===== config.mk =====
export PLATFORM = asap7
export DESIGN_NAME = mem_port_arbiter_flat
export DESIGN_NICKNAME = d
export VERILOG_FILES = /design/src/rtl/mem_port_arbiter_if.sv /design/src/rtl/mem_port_arbiter.sv /design/src/flat_wrapper.sv
export SDC_FILE = /design/constraint.sdc
export NUM_CORES = 1
export LEC_CHECK = 0
export BUFFER_PORTS_ARGS = -buffer_cell BUFx2_ASAP7_75t_R
export CAP_MARGIN = 20
export CORE_MARGIN = 1.2
export CORE_UTILIZATION = 35
export CORNER = WC
export CTS_BUF_LIST = BUFx4_ASAP7_75t_R BUFx8_ASAP7_75t_R
export DETAILED_ROUTE_END_ITERATION = 6
export HOLD_SLACK_MARGIN = 12.0
export PLACE_DENSITY_LB_ADDON = 0.3
export SLEW_MARGIN = 20
export SYNTH_ARGS = -nofsm -noshare
export SYNTH_HDL_FRONTEND = slang
export SYNTH_SLANG_ARGS = --single-unit

===== constraint.sdc =====
# times in ps, capacitances in fF
create_clock -name clk -period 430 [get_ports clk]
set_input_delay 86 -clock clk [delete_from_list [all_inputs] [get_ports clk]]
set_output_delay 86 -clock clk [all_outputs]
set_load 5 [all_outputs]

===== src/rtl/mem_port_arbiter_if.sv =====
// Request/grant/ack bundle between the three memory requesters, the arbiter
// and the single-port memory array.
interface mem_port_arbiter_if #(
    parameter int ADDR_W = 16,
    parameter int DATA_W = 16
);
    logic              if_req;
    logic [ADDR_W-1:0] if_addr;
    logic              dm_req;
    logic              dm_we;
    logic [ADDR_W-1:0] dm_addr;
    logic [DATA_W-1:0] dm_wdata;
    logic              dbg_req;
    logic [ADDR_W-1:0] dbg_addr;
    logic [2:0]        gnt;
    logic [2:0]        ack;
    logic [DATA_W-1:0] rdata;
    logic              mem_en;
    logic              mem_we;
    logic [ADDR_W-1:0] mem_addr;
    logic [DATA_W-1:0] mem_wdata;
    logic [DATA_W-1:0] mem_rdata;
    logic              busy;

    // Requester/memory side: drives requests and memory read data.
    modport master (
        output if_req, if_addr, dm_req, dm_we, dm_addr, dm_wdata,
        output dbg_req, dbg_addr, mem_rdata,
        input  gnt, ack, rdata, mem_en, mem_we, mem_addr, mem_wdata, busy
    );

    // Arbiter side.
    modport slave (
        input  if_req, if_addr, dm_req, dm_we, dm_addr, dm_wdata,
        input  dbg_req, dbg_addr, mem_rdata,
        output gnt, ack, rdata, mem_en, mem_we, mem_addr, mem_wdata, busy
    );
endinterface


===== src/rtl/mem_port_arbiter.sv =====
// Fixed-priority (DM > IF > DBG) arbiter for the shared single-port memory,
// with starvation guards on IF and DBG and a parameterised read latency.
module mem_port_arbiter #(
    parameter int ADDR_W     = 16,
    parameter int DATA_W     = 16,
    parameter int MEM_LAT    = 1,
    parameter int STARVE_MAX = 4
) (
    input  logic             clk,
    input  logic             rst,
    mem_port_arbiter_if.slave bus
);
    localparam int CNT_W = $clog2(STARVE_MAX + 1);

    typedef enum logic [2:0] {
        IDLE    = 3'd0,
        ISSUE   = 3'd1,
        WAIT    = 3'd2,
        CAPTURE = 3'd3,
        DONE    = 3'd4
    } state_t;

    state_t            state_reg, state_next;
    logic [2:0]        owner_reg, owner_next;
    logic [ADDR_W-1:0] addr_reg, addr_next;
    logic              we_reg, we_next;
    logic [DATA_W-1:0] wdata_reg, wdata_next;
    logic [2:0]        wait_cnt_reg, wait_cnt_next;
    logic [DATA_W-1:0] rdata_reg;

    logic       arb_fire;
    logic [2:0] pick;
    logic [1:0] starve_req, starve_win, starve_hit;

    assign arb_fire   = (state_reg == IDLE) && (bus.if_req || bus.dm_req || bus.dbg_req);
    assign starve_req = {bus.dbg_req, bus.if_req};
    assign starve_win = {pick[2], pick[0]};

    // Index 0 guards IF, index 1 guards DBG.
    generate
        for (genvar gi = 0; gi < 2; gi++) begin : g_starve
            logic [CNT_W-1:0] cnt_reg, cnt_next;

            always_comb begin
                cnt_next = cnt_reg;
                if (arb_fire) begin
                    if (starve_req[gi] && !starve_win[gi])
                        cnt_next = (cnt_reg == CNT_W'(STARVE_MAX)) ? cnt_reg : cnt_reg + 1'b1;
                    else
                        cnt_next = '0;
                end
            end

            always_ff @(posedge clk or negedge rst) begin
                if (!rst) cnt_reg <= '0;
                else      cnt_reg <= cnt_next;
            end

            assign starve_hit[gi] = starve_req[gi] && (cnt_reg == CNT_W'(STARVE_MAX));
        end
    endgenerate

    // A starved IF beats a starved DBG; otherwise the default order applies.
    always_comb begin
        pick = 3'b000;
        if (starve_hit[0])    pick = 3'b001;
        else if (starve_hit[1]) pick = 3'b100;
        else if (bus.dm_req)  pick = 3'b010;
        else if (bus.if_req)  pick = 3'b001;
        else if (bus.dbg_req) pick = 3'b100;
    end

    always_comb begin
        state_next    = state_reg;
        owner_next    = owner_reg;
        addr_next     = addr_reg;
        we_next       = we_reg;
        wdata_next    = wdata_reg;
        wait_cnt_next = wait_cnt_reg;
        case (state_reg)
            IDLE: begin
                if (arb_fire) begin
                    owner_next = pick;
                    addr_next  = pick[1] ? bus.dm_addr : (pick[0] ? bus.if_addr : bus.dbg_addr);
                    we_next    = pick[1] && bus.dm_we;
                    wdata_next = pick[1] ? bus.dm_wdata : '0;
                    state_next = ISSUE;
                end
            end
            ISSUE: begin
                wait_cnt_next = 3'd1;
                state_next    = (MEM_LAT > 1) ? WAIT : CAPTURE;
            end
            WAIT: begin
                if (wait_cnt_reg == 3'(MEM_LAT - 1)) state_next = CAPTURE;
                else wait_cnt_next = wait_cnt_reg + 3'd1;
            end
            CAPTURE: state_next = DONE;
            DONE:    state_next = IDLE;
            default: state_next = IDLE;
        endcase
    end

    always_ff @(posedge clk or negedge rst) begin
        if (!rst) begin
            state_reg    <= IDLE;
            owner_reg    <= 3'b000;
            addr_reg     <= '0;
            we_reg       <= 1'b0;
            wdata_reg    <= '0;
            wait_cnt_reg <= 3'd0;
            rdata_reg    <= '0;
        end else begin
            state_reg    <= state_next;
            owner_reg    <= owner_next;
            addr_reg     <= addr_next;
            we_reg       <= we_next;
            wdata_reg    <= wdata_next;
            wait_cnt_reg <= wait_cnt_next;
            if (state_reg == CAPTURE) rdata_reg <= bus.mem_rdata;
        end
    end

    // Memory bus is only driven during ISSUE so it reads as idle otherwise.
    assign bus.gnt       = (state_reg != IDLE) ? owner_reg : 3'b000;
    assign bus.ack       = (state_reg == DONE) ? owner_reg : 3'b000;
    assign bus.rdata     = rdata_reg;
    assign bus.mem_en    = (state_reg == ISSUE);
    assign bus.mem_we    = (state_reg == ISSUE) && we_reg;
    assign bus.mem_addr  = (state_reg == ISSUE) ? addr_reg : '0;
    assign bus.mem_wdata = (state_reg == ISSUE) ? wdata_reg : '0;
    assign bus.busy      = (state_reg != IDLE);
endmodule


===== src/flat_wrapper.sv =====
// flat-port wrapper written by rule: the top's interface ports become plain ports
module mem_port_arbiter_flat 
#(
    parameter int ADDR_W     = 16,
    parameter int DATA_W     = 16,
    parameter int MEM_LAT    = 1,
    parameter int STARVE_MAX = 4
)
  (clk, rst, bus_if_req, bus_if_addr, bus_dm_req, bus_dm_we, bus_dm_addr, bus_dm_wdata, bus_dbg_req, bus_dbg_addr, bus_mem_rdata, bus_gnt, bus_ack, bus_rdata, bus_mem_en, bus_mem_we, bus_mem_addr, bus_mem_wdata, bus_busy);
  mem_port_arbiter_if #(.ADDR_W(ADDR_W), .DATA_W(DATA_W)) bus_i ();
  input  logic clk;
  input  logic rst;
  input wire logic [$bits(bus_i.if_req)-1:0] bus_if_req;
  input wire logic [$bits(bus_i.if_addr)-1:0] bus_if_addr;
  input wire logic [$bits(bus_i.dm_req)-1:0] bus_dm_req;
  input wire logic [$bits(bus_i.dm_we)-1:0] bus_dm_we;
  input wire logic [$bits(bus_i.dm_addr)-1:0] bus_dm_addr;
  input wire logic [$bits(bus_i.dm_wdata)-1:0] bus_dm_wdata;
  input wire logic [$bits(bus_i.dbg_req)-1:0] bus_dbg_req;
  input wire logic [$bits(bus_i.dbg_addr)-1:0] bus_dbg_addr;
  input wire logic [$bits(bus_i.mem_rdata)-1:0] bus_mem_rdata;
  output wire logic [$bits(bus_i.gnt)-1:0] bus_gnt;
  output wire logic [$bits(bus_i.ack)-1:0] bus_ack;
  output wire logic [$bits(bus_i.rdata)-1:0] bus_rdata;
  output wire logic [$bits(bus_i.mem_en)-1:0] bus_mem_en;
  output wire logic [$bits(bus_i.mem_we)-1:0] bus_mem_we;
  output wire logic [$bits(bus_i.mem_addr)-1:0] bus_mem_addr;
  output wire logic [$bits(bus_i.mem_wdata)-1:0] bus_mem_wdata;
  output wire logic [$bits(bus_i.busy)-1:0] bus_busy;
  assign bus_i.if_req = bus_if_req;
  assign bus_i.if_addr = bus_if_addr;
  assign bus_i.dm_req = bus_dm_req;
  assign bus_i.dm_we = bus_dm_we;
  assign bus_i.dm_addr = bus_dm_addr;
  assign bus_i.dm_wdata = bus_dm_wdata;
  assign bus_i.dbg_req = bus_dbg_req;
  assign bus_i.dbg_addr = bus_dbg_addr;
  assign bus_i.mem_rdata = bus_mem_rdata;
  assign bus_gnt = bus_i.gnt;
  assign bus_ack = bus_i.ack;
  assign bus_rdata = bus_i.rdata;
  assign bus_mem_en = bus_i.mem_en;
  assign bus_mem_we = bus_i.mem_we;
  assign bus_mem_addr = bus_i.mem_addr;
  assign bus_mem_wdata = bus_i.mem_wdata;
  assign bus_busy = bus_i.busy;
  mem_port_arbiter #(.ADDR_W(ADDR_W), .DATA_W(DATA_W), .MEM_LAT(MEM_LAT), .STARVE_MAX(STARVE_MAX)) u_core (.clk(clk), .rst(rst), .bus(bus_i));
endmodule

# After elaboration in Yosys (flattened, before gate mapping)
# Cells that the tools add are included.
# totals
wordCells	64
register_bits	64
out_inout_bits	57
latch_bits	0
in_bits	86
memories	0
ramBits	0
romBits	0
# op_classes
n_reduce_logical	20
addsub	3
n_mux	21
div_mod_pow	0
multipliers	0
shifts	0
eq_ne	11
order_cmp	0
bitwise_logic	0
# ops
op	count
2-to-1 mux 16 bit	5
2-to-1 mux 3 bit	14
case mux 3 bit (4 select lines)	1
AND reduction 2 bit	5
adder 3 x 1 -> 3 bit, second input constant	3
== test 3 bit, second input constant	3
logical AND 1 bit	7
== test 3 x 2 -> 1 bit, second input constant	2
zero test 3 bit	2
inequality test 2 bit, second input constant	3
case mux 3 bit (2 select lines)	1
inequality test 2 x 1 -> 1 bit, second input constant	2
== test 3 x 1 -> 1 bit, second input constant	1
nonzero test 3 bit	1
zero test 1 bit	2
logical OR 1 bit	2
nonzero test 2 bit	1

# Longest topological paths before layout
# Gate-level depths: netlist (run 1).
# depth
ltp_word	9
mapped_depth	8
mapped_depth_nobuf	5

# Least setup slack after synthesis (run 1)
# No wires, ideal clock.
# synth_path
path_kind	reg2out
startpoint	register u_core.state_reg[1]
endpoint	output bus_mem_addr[0]
setup_slack_ps	4.8
path_buffers	3
required_ps	344.0
arrival_time_ps	339.2
path_stages_with_launch	7
cell_sequence	DFFASRHQNx1 -> BUFx6f -> INVx1 -> OR3x1 -> BUFx2 -> BUFx2 -> NOR2x1
# synth_between
elab_chain_cells	2
# synth_lines
element	line	rtl
start: declaration	mem_port_arbiter.sv:23	state_t state_reg, state_next;
start signal: assignment	mem_port_arbiter.sv:114	state_reg <= state_next;
== test 3 x 1 -> 1 bit	mem_port_arbiter.sv:130	assign bus.mem_addr = (state_reg == ISSUE) ? addr_reg : '0;
2-to-1 mux 16 bit	mem_port_arbiter.sv:130	
end: declaration	flat_wrapper.sv:27	output wire logic [$bits(bus_i.mem_addr)-1:0] bus_mem_addr;
# No other way between the ends.

# Worst setup path in the final report (run 1)
# layout_path
startpoint	register u_core.state_reg[2]
endpoint	output bus_mem_addr[10]
# The elaborated chain is that of the path after synthesis.

==> impl_metrics.ini, run 1 <==
[global_route]
grt_pass1_wl_mm = 1.93
grt_max_degree = 36
m4_usage = 0.0282
grtUsagem2 = 0.144
grt.busiest_layer = M2
grtUsageTotal = 0.0718
overflow = 0
grt_pass1_vias = 4024
grt_util_m3 = 0.141

[timing]
setup_ws_ps = -46.9
hold_viol = 0
relSlewSlack = 0.446
period_share = 1.11
setup_tns_ps = -1678
setup_viol = 45
fin_crit_ps = 477
slew_viol_final = 0
clock_skew_ps = 5.31
rsz0062_at_grt = true
worst_pin_slew_ps = 177
clock.fmax_mhz = 2100

[synth]
yosysSeqAreaShare = 0.462
synth_area_per_cell_um2 = 0.147
synth_compound_area_frac = 0.250
synthAdderAreaFrac = 0
syn-cell-area_um2 = 52.5
synth_cells = 357
synth_comb_area_leader = compound AO/OA/AOI/OAI gates
synthSimpleGateAreaFrac = 0.183
synth_top_area_cell = DFFASRHQNx1
ys.warnings.count = 1
synth_area_leaders = DFFASRHQNx1 (46%), NOR2x1 (9.2%), OAI22x1 (4.7%), AO22x2 (4.4%), OA22x2 (4.4%)
synth_top_area_share = 0.462
ys_types = 35
synthXorXnorAreaFrac = 0.00333
synth_seq_cells = 64

[floorplanning]
die_x_um = 14.7
io_pins = 143
dieArea_um2 = 215
start_util = 0.362
die_y_um = 14.7
placementRows = 44
coreArea_um2 = 145

[hold_path]
hold_class = input port to register
hold_path_depth = 2

[worst_setup_path]
cp-end-kind = output port
worstPathMaxFanout = 8
worst-r2r-setup-slack_ps = -39
critPathArrivalTime_ps = 391
critPathLaunchType = register
path_class = register to output port
rr_worst_depth = 11
cp.required_ps = 344

[place]
dp_slack_ps = 21.0
gp_congestion = 0.551
io_buffer_count = 142
post_dp_cell_area_um2 = 67.4
detailedPlacementHpwl_um = 953
dp.cells = 645

[detailed_routing]
drc = 0
drt_iter0_drc = 181
post_drt_wl_per_cell_um = 1.89
drt-total-wl_mm = 1.28
vias_per_cell = 6.11
vias = 4129
ant_nets = 0
dr.pass1.iters = 4

[final_layout]
area_delta_synth_final_pct = 36.2
finalInstanceArea_um2 = 71.6
diodes = 0
final_cell_mix = BUFx2 (126), DFFASRHQNx1 (64), TIEHIx1 (64), NOR2x1 (50), INVx1 (43)
drive_above_1_share = 0.471
fillCellCount = 763
layout.cells.non_filler = 676
nets = 669
layout_commonest_cell = BUFx2

[outcome]
failed_checks = setup timing
status = finished with violations

[power_and_ir_drop]
powerDensity_nw_per_um2 = 13000
ir_worst_vdd_uv = 2360
p_leak_nw = 771

[cts]
tritoncts = built
clockRootBuffer = BUFx4
cts.reportedPaths.clkPinSlew_ps = 31
cts.sinks = 64
cts.path.max_buffers = 2
htree_levels = 3
clkLatencyLatePin_ps = 89
cts_buffers = 9

[flow_run]
cap_violations = 0
-- critical path: stages, from the launching register on --
cell         delay [ps]
DFFASRHQNx1          94
INVx1                22
OR3x2                76
BUFx6f               45
NOR2x1               21
BUFx3                38
-- kinds of logic (layout without fill, tap and decap cells) --
kind of cell / count (synthesis) / in the layout
buf+inv: 76 / 244
simple gates: 106 / 106
compound gates: 109 / 109
xor+xnor: 1 / 1
flops: 64 / 64
other cells: 1 / 64
-- metal layers --
metal  part of all wire  wire [um]  vias to the layer above
M7                    0          0                        -
M6                    0          0                        0
M5                0.075         96                        0
M4                 0.10        128                      105
M3                 0.47        603                      277
M2                 0.35        451                     2168
M1                    -          -                     1579
-- cell type report --
cell class | instances | area, um^2 | share of cell area
tie cells | 64 | 2.80 | 0.0391
multi-input cells | 216 | 23.2 | 0.324
clock buffers | 12 | 1.22 | 0.0171
clock inverters | 4 | 0.248 | 0.00346
inverters | 48 | 2.20 | 0.0308
flip-flops and latches | 64 | 24.3 | 0.339
repair buffers | 180 | 15.0 | 0.210
well taps | 88 | 2.57 | 0.0359
-- report_power, final --
| group | internal [mW] | switching (mW) |
|---|---|---|
| logic | 0.254 | 0.298 |
| registers | 0.231 | 0.0550 |
| clock network | 0.0411 | 0.0470 |
| total | 0.526 | 0.400 |
-- through the flow --
stage	utilization	hold WS [ps]	total power, mW
6_report	0.494	23.6	0.927
3_5_place_dp	0.465	86.0	0.795
3_3_place_gp	0.465	85.4	0.790
5_1_grt	0.494	15.2	0.964
2_1_floorplan	-	57.8	0.708
4_1_cts	0.487	15.1	0.918
-- what timing repair did --
item	4_1_cts	5_1_grt
pin swaps	3	1
hold endpoints to repair	0	3
hold buffers	0	1
setup buffers	10	2
endpoints found under the setup margin	41	46
gates resized for setup	50	17
gates cloned	1	1
-- Yosys cell counts --
master	instances
OR2x4	1
AOI21x1	5
INVx3	1
OR4x1	2
AND2x2	5
XNOR2x1	1
OR2x2	2
NOR2x1	55
AO22x2	16
AND4x1	4
OA22x2	16
OR3x2	1
AND3x1	6
BUFx6f	10
OAI22x1	17
OA211x2	3
BUFx12f	1
AND2x4	1
OA21x2	20
DFFASRHQNx1	64
AO21x1	25
INVx1	44
NAND2x1	19
AND4x2	2
INVx2	3
TIEHIx1	1
NAND2x2	1
AO21x2	2
BUFx4f	3
AO22x1	2
OAI21x1	3
BUFx2	9
BUFx3	5
OR5x1	1
OR3x1	6
-- path summary, 6_finish.rpt --
path,start,endpoint
min in group asynchronous,rst,u_core.g_starve[1].cnt_reg[0]$_DFFE_PN0P_
setup / recovery,u_core.state_reg[2]$_DFFE_PN0P_,bus_mem_addr[10]
max in group asynchronous,rst,u_core.state_reg[1]$_DFFE_PN0P_
hold / removal,bus_mem_rdata[6],u_core.bus.rdata[6]$_DFFE_PN0P_
setup reg to reg,u_core.state_reg[2]$_DFFE_PN0P_,u_core.wait_cnt_reg[2]$_DFFE_PN0P_
hold reg to reg,u_core.wdata_reg[4]$_DFFE_PN0P_,u_core.wdata_reg[4]$_DFFE_PN0P_
No activity file was read; power rests on OpenSTA's default activity.
==> inputs of run 2 (changes only) <==
Settings changed: CORE_UTILIZATION 35 to 30, REMOVE_ABC_BUFFERS set to 1.
==> run 2 against run 1 <==
  * The flow still finishes with violations (setup timing)
  * Die area up 14%
  * Non-clock buffer count down 4
  * Sequential share of layout area about the same
  * Count of clock-buffer cells in the layout up 1
  * Global-route usage down 0.57 points
==> impl_metrics.ini, run 2 (same netlist as run 1, synthesis figures left out) <==
[global_route]
grt_pass1_wl_mm = 2.06
grt_pass1_vias = 4059
grtUsageTotal = 0.0661
grt_max_degree = 47
overflow = 0

[hold_path]
hold_class = input port to async pin

[power_and_ir_drop]
pwr-share-clk = 0.107
ir_worst_vdd_uv = 2430
powerDensity_nw_per_um2 = 13000
p_int_mw = 0.533
seqPwrFrac = 0.307
p_leak_nw = 757
swShare = 0.426
power_mw = 0.930
p_switching_mw = 0.396
combPwrFrac = 0.585

[timing]
relSlewSlack = 0.533
period_share = 1.10
setup_tns_ps = -1353
clock.fmax_mhz = 2120
fin_crit_ps = 471
setup_ws_ps = -41.3
fin_hold_ws_ps = 18.3
clock_skew_ps = 6.37
worst_pin_slew_ps = 149
setup_viol = 41
slew_viol_final = 0
hold_viol = 0
rsz0062_at_grt = true

[detailed_routing]
ant_nets = 0
vias_per_cell = 6.11
vias = 4150
dr.pass1.iters = 3
drc = 0
drt-total-wl_mm = 1.33
post_drt_wl_per_cell_um = 1.96
drt_iter0_drc = 94

[worst_setup_path]
path_delay_family = buffers and inverters
cp.required_ps = 344
cp-end-kind = output port
slowest_stage = DFFASRHQNx1
r2r-end = u_core.g_starve[1].cnt_reg[2]$_DFFE_PN0P_
max_stage_delay_ps = 90
critPathLaunchType = register
rr_worst_depth = 9
worstPathBufferInverterCount = 3
path_class = register to output port
worstPathMaxFanout = 10
reg2reg_from = u_core.state_reg[2]$_DFFE_PN0P_
critPathArrivalTime_ps = 385
worst-r2r-setup-slack_ps = 9
crit_chain = INVx1 > OR3x2 > BUFx10 > NOR2x1 > BUFx3

[outcome]
failed_checks = setup timing
status = finished with violations

[final_layout]
final_cell_mix = BUFx2 (118), DFFASRHQNx1 (64), TIEHIx1 (64), NOR2x1 (53), BUFx3 (46)
register_area_um2 = 24.3
layout_commonest_cell = BUFx2
drive_above_1_share = 0.463
layout.cells.non_filler = 679
multi_input_area_um2 = 23.2
finalInstanceArea_um2 = 71.5
fin_util = 0.418
fillCellCount = 872
nets = 665
diodes = 0
area_delta_synth_final_pct = 36.0

[cts]
cts.sinks = 64
cts.path.max_buffers = 2
htree_levels = 3
cts_buffers = 9
clockRootBuffer = BUFx4
cts.reportedPaths.clkPinSlew_ps = 31
tritoncts = built
clkLatencyLatePin_ps = 90

[floorplanning]
coreArea_um2 = 171
dieArea_um2 = 244
placementRows = 48
die_y_um = 15.6
start_util = 0.308
die_x_um = 15.6
io_pins = 143

[place]
io_buffer_count = 142
dp_slack_ps = 19.7
detailedPlacementHpwl_mm = 1.02
post_dp_cell_area_um2 = 67.3
dp.cells = 652
gp_congestion = 0.576

[flow_run]
cap_violations = 0
==> run 2: cell types whose count changed in the layout (fill, tap and decap cells not counted), sizes merged <==
cell / delta
BUF: -3
INV: -2
==> run 2: worst max-delay path by stage <==
stage / depth (start not counted) / to / slack (ps) / from
after floorplan: 3 / bus_mem_addr[0] / -194 / u_core.state_reg[1]$_DFFE_PN0P_
after global placement: 6 / u_core.wdata_reg[11]$_DFFE_PN0P_ / 28 / bus_dbg_req
after detailed placement: 6 / u_core.we_reg$_DFFE_PN0P_ / 20 / bus_dbg_req
after CTS: 5 / bus_mem_addr[6] / -43 / u_core.state_reg[2]$_DFFE_PN0P_
after global routing: 5 / bus_mem_addr[6] / -59 / u_core.state_reg[1]$_DFFE_PN0P_
final: 5 / bus_mem_addr[6] / -41 / u_core.state_reg[1]$_DFFE_PN0P_
==> run 2: timing repair <==
action,4_1_cts,5_1_grt
pin swaps,2,2
hold buffers,1,0
endpoints found under the hold margin,18,0
gates cloned,0,1
setup endpoints to repair,40,67
setup buffers,8,2
resized for setup,64,6
==> run 2: final cells by class <==
type / instances / area share
Multi-Input combinational cell: 216 / 0.325
Inverter: 48 / 0.0304
Sequential cell: 64 / 0.340
Tap cell: 96 / 0.0392
Tie cell: 64 / 0.0392
Timing Repair Buffer: 176 / 0.203
Clock inverter: 2 / 0.00224
Clock buffer: 13 / 0.0216
==> run 2: per-layer routing <==
metal	share of wire	track usage	wire length, um
M7	0	0	0
M6	0	0	0
M5	0.069	0.0324	91
M4	0.10	0.0258	139
M3	0.45	0.123	599
M2	0.38	0.144	498
==> run 2: power by group through the flow <==
stage | clock network, mW | logic, mW | registers [mW]
floorplan | 0 | 0.372 | 0.287
global placement | 0 | 0.497 | 0.288
detailed placement | 0 | 0.502 | 0.289
CTS | 0.102 | 0.539 | 0.286
global route | 0.106 | 0.572 | 0.291
finish | 0.0998 | 0.545 | 0.286
==> run 2: worst reg2reg max path, stage by stage, from the launching register on <==
cell	delay, ps
DFFASRHQNx1	96
BUFx2	38
BUFx3	28
AND3x2	32
BUFx6f	31
BUFx2	33
NAND2x2	29
OR3x1	42
XNOR2x1	35
AND2x2	31
==> inputs of run 3 (changes only) <==
--- a/config.mk
+++ b/config.mk
@@ -7,6 +7,6 @@
 export LEC_CHECK = 0
-export BUFFER_PORTS_ARGS = -buffer_cell BUFx2_ASAP7_75t_R
+export BUFFER_PORTS_ARGS = -buffer_cell BUFx4_ASAP7_75t_R
 export CAP_MARGIN = 20
 export CORE_MARGIN = 1.2
-export CORE_UTILIZATION = 30
+export CORE_UTILIZATION = 53
 export CORNER = WC
==> constraint.sdc (replaced) <==
# times in ps, capacitances in fF
create_clock -name clk -period 430 [get_ports clk]
set_input_delay 64.5 -clock clk [delete_from_list [all_inputs] [get_ports clk]]
set_output_delay 64.5 -clock clk [all_outputs]
set_load 5 [all_outputs]
==> run 3 against run 2 <==
  * The flow still finishes with violations (setup timing)
  * Cell area rose by 10%
  * Clock skew down 0.62 ps
  * Hold slack worse by 3.9 ps
  * Total power is 8.3% higher
  * Via count up 5.9%
  * Clock power decreased by 10%
  * Sequential share of layout area fell by 3.1 points
  * Utilization rose by 40 points
  * Register-to-register slack lost 19 ps
  * First-iteration DRC count rose by 45%
  * Non-clock buffer count grew 29
  * Maximum frequency fell by 0.83%
  * Highest routed layer unchanged
==> impl_metrics.ini, run 3 (same netlist as run 1, synthesis figures left out) <==
[outcome]
status = finished with violations
failed_checks = setup timing

[worst_setup_path]
cp-end-kind = output port
rr_worst_depth = 9
reg2reg_from = u_core.state_reg[0]$_DFFE_PN0P_
critPathArrivalTime_ps = 411
worst-r2r-setup-slack_ps = -10
cp.required_ps = 366
r2r-end = u_core.g_starve[1].cnt_reg[2]$_DFFE_PN0P_
critPathLaunchType = register
path_class = register to output port
worstPathMaxFanout = 8

[global_route]
grt_pass1_vias = 4272
overflow = 0
grt_util_m3 = 0.228
m4_usage = 0.0316
grtUsageTotal = 0.109
grt_pass1_wl_mm = 2.10
grtUsagem2 = 0.219
grt_max_degree = 65
grt.busiest_layer = M3

[detailed_routing]
drt-total-wl_mm = 1.35
dr.pass1.iters = 4
drt_iter0_drc = 136
wl_m4_um = 142
dr_wl_m3_um = 691
ant_nets = 0
vias = 4394
m2_length_um = 412
drc = 0
vias_per_cell = 6.41
post_drt_wl_per_cell_um = 1.97

[timing]
setup_ws_ps = -45.3
worst_pin_slew_ps = 231
hold_viol = 0
slew_viol_final = 0
rsz0062_at_grt = true
clock.fmax_mhz = 2100
fin_crit_ps = 475
setup_viol = 41
period_share = 1.11
clock_skew_ps = 5.75
relSlewSlack = 0.277

[power_and_ir_drop]
seqPwrFrac = 0.289
p_switching_mw = 0.431
swShare = 0.427
powerDensity_nw_per_um2 = 12800
power_mw = 1.01
p_leak_nw = 984
pwr-share-clk = 0.089
combPwrFrac = 0.622
ir_worst_vdd_uv = 5580
p_int_mw = 0.576

[final_layout]
area_delta_synth_final_pct = 49.9
drive_above_1_share = 0.512
layout_commonest_cell = BUFx4
diodes = 0
nets = 694
final_cell_mix = BUFx4 (111), DFFASRHQNx1 (64), TIEHIx1 (64), BUFx6f (51), NOR2x1 (43)
fin_util = 0.820

[cts]
clkLatencyLatePin_ps = 91
cts.sinks = 64
cts.reportedPaths.clkPinSlew_ps = 36
tritoncts = built
htree_levels = 3
clockRootBuffer = BUFx4
cts.path.max_buffers = 2
cts_buffers = 9

[floorplanning]
placementRows = 36
start_util = 0.547
dieArea_um2 = 153
coreArea_um2 = 96.1
die_y_um = 12.4
io_pins = 143
die_x_um = 12.4

[place]
detailedPlacementHpwl_um = 924
gp_congestion = 0.558
io_buffer_count = 142

[hold_path]
hold_class = input port to async pin

[flow_run]
cap_violations = 0
[run 3: cell count changes in the layout (fill, tap and decap cells not counted), sizes merged]
cell and delta:
BUF +25, INV +5
[run 3: power groups by stage]
stage | sequential [mW] | combinational (mW) | clock, mW
final | 0.292 | 0.627 | 0.0898
after global routing | 0.295 | 0.651 | 0.0954
after CTS | 0.287 | 0.598 | 0.0905
after detailed placement | 0.290 | 0.529 | 0
after global placement | 0.288 | 0.522 | 0
after floorplan | 0.287 | 0.372 | 0
[run 3: what timing repair did]
action                                  4_1_cts  5_1_grt
resized for setup                           104       17
hold buffers                                 16        9
endpoints found under the hold margin        16        9
setup buffers                                 9        9
pin swaps                                     5        4
gates cloned                                  3        1
endpoints found under the setup margin       39       58
[run 3: how the worst max path moves through the flow]
stage	start	endpoint	slack (ps)	cells after the start
after global placement	u_core.g_starve[1].cnt_reg[2]$_DFFE_PN0P_	u_core.wdata_reg[2]$_DFFE_PN0P_	29	5
after detailed placement	u_core.g_starve[1].cnt_reg[2]$_DFFE_PN0P_	u_core.wdata_reg[9]$_DFFE_PN0P_	24	5
after CTS	u_core.state_reg[0]$_DFFE_PN0P_	bus_mem_wdata[11]	-45	5
after floorplan	u_core.state_reg[1]$_DFFE_PN0P_	bus_mem_addr[0]	-173	3
after global routing	u_core.state_reg[0]$_DFFE_PN0P_	bus_mem_wdata[15]	-60	5
final	u_core.state_reg[0]$_DFFE_PN0P_	bus_mem_addr[1]	-45	5
[run 3: worst max-delay path, stage by stage (launching register included)]
cell and delay (ps):
DFFASRHQNx1 99, BUFx3 38, OR3x2 74, BUFx6f 49
NOR2x1 23, BUFx6f 32
[run 3: through the flow]
stage | cell area [um^2] | worst slack, ps | TNS (ps) | hold slack [ps] | std cells
2_1_floorplan | 52.1 | -173 | -7351 | 36.3 | 392
3_3_place_gp | 70.4 | 29.1 | 0 | 85.2 | 622
3_5_place_dp | 70.4 | 24.3 | 0 | 85.8 | 622
4_1_cts | 76.6 | -44.6 | -1388 | 12.3 | 666
5_1_grt | 78.8 | -60.1 | -2131 | 13.0 | 685
6_report | 78.8 | -45.3 | -1492 | 14.4 | 685
[run 3: cell type report]
type	count	area, um^2
tie cells	64	2.80
repair buffers	205	22.1
multi-input cells	216	23.8
clock inverters	7	0.569
clock buffers	9	0.919
well taps	72	2.10
inverters	48	2.23
flip-flops and latches	64	24.3
fillers	396	17.3
[run 3: routing by layer]
metal  up-vias  part of all wire
M1        1628                 -
M2        2313              0.31
M3         348              0.51
M4         105              0.11
M5           0             0.075
M6           0                 0
M7           -                 0
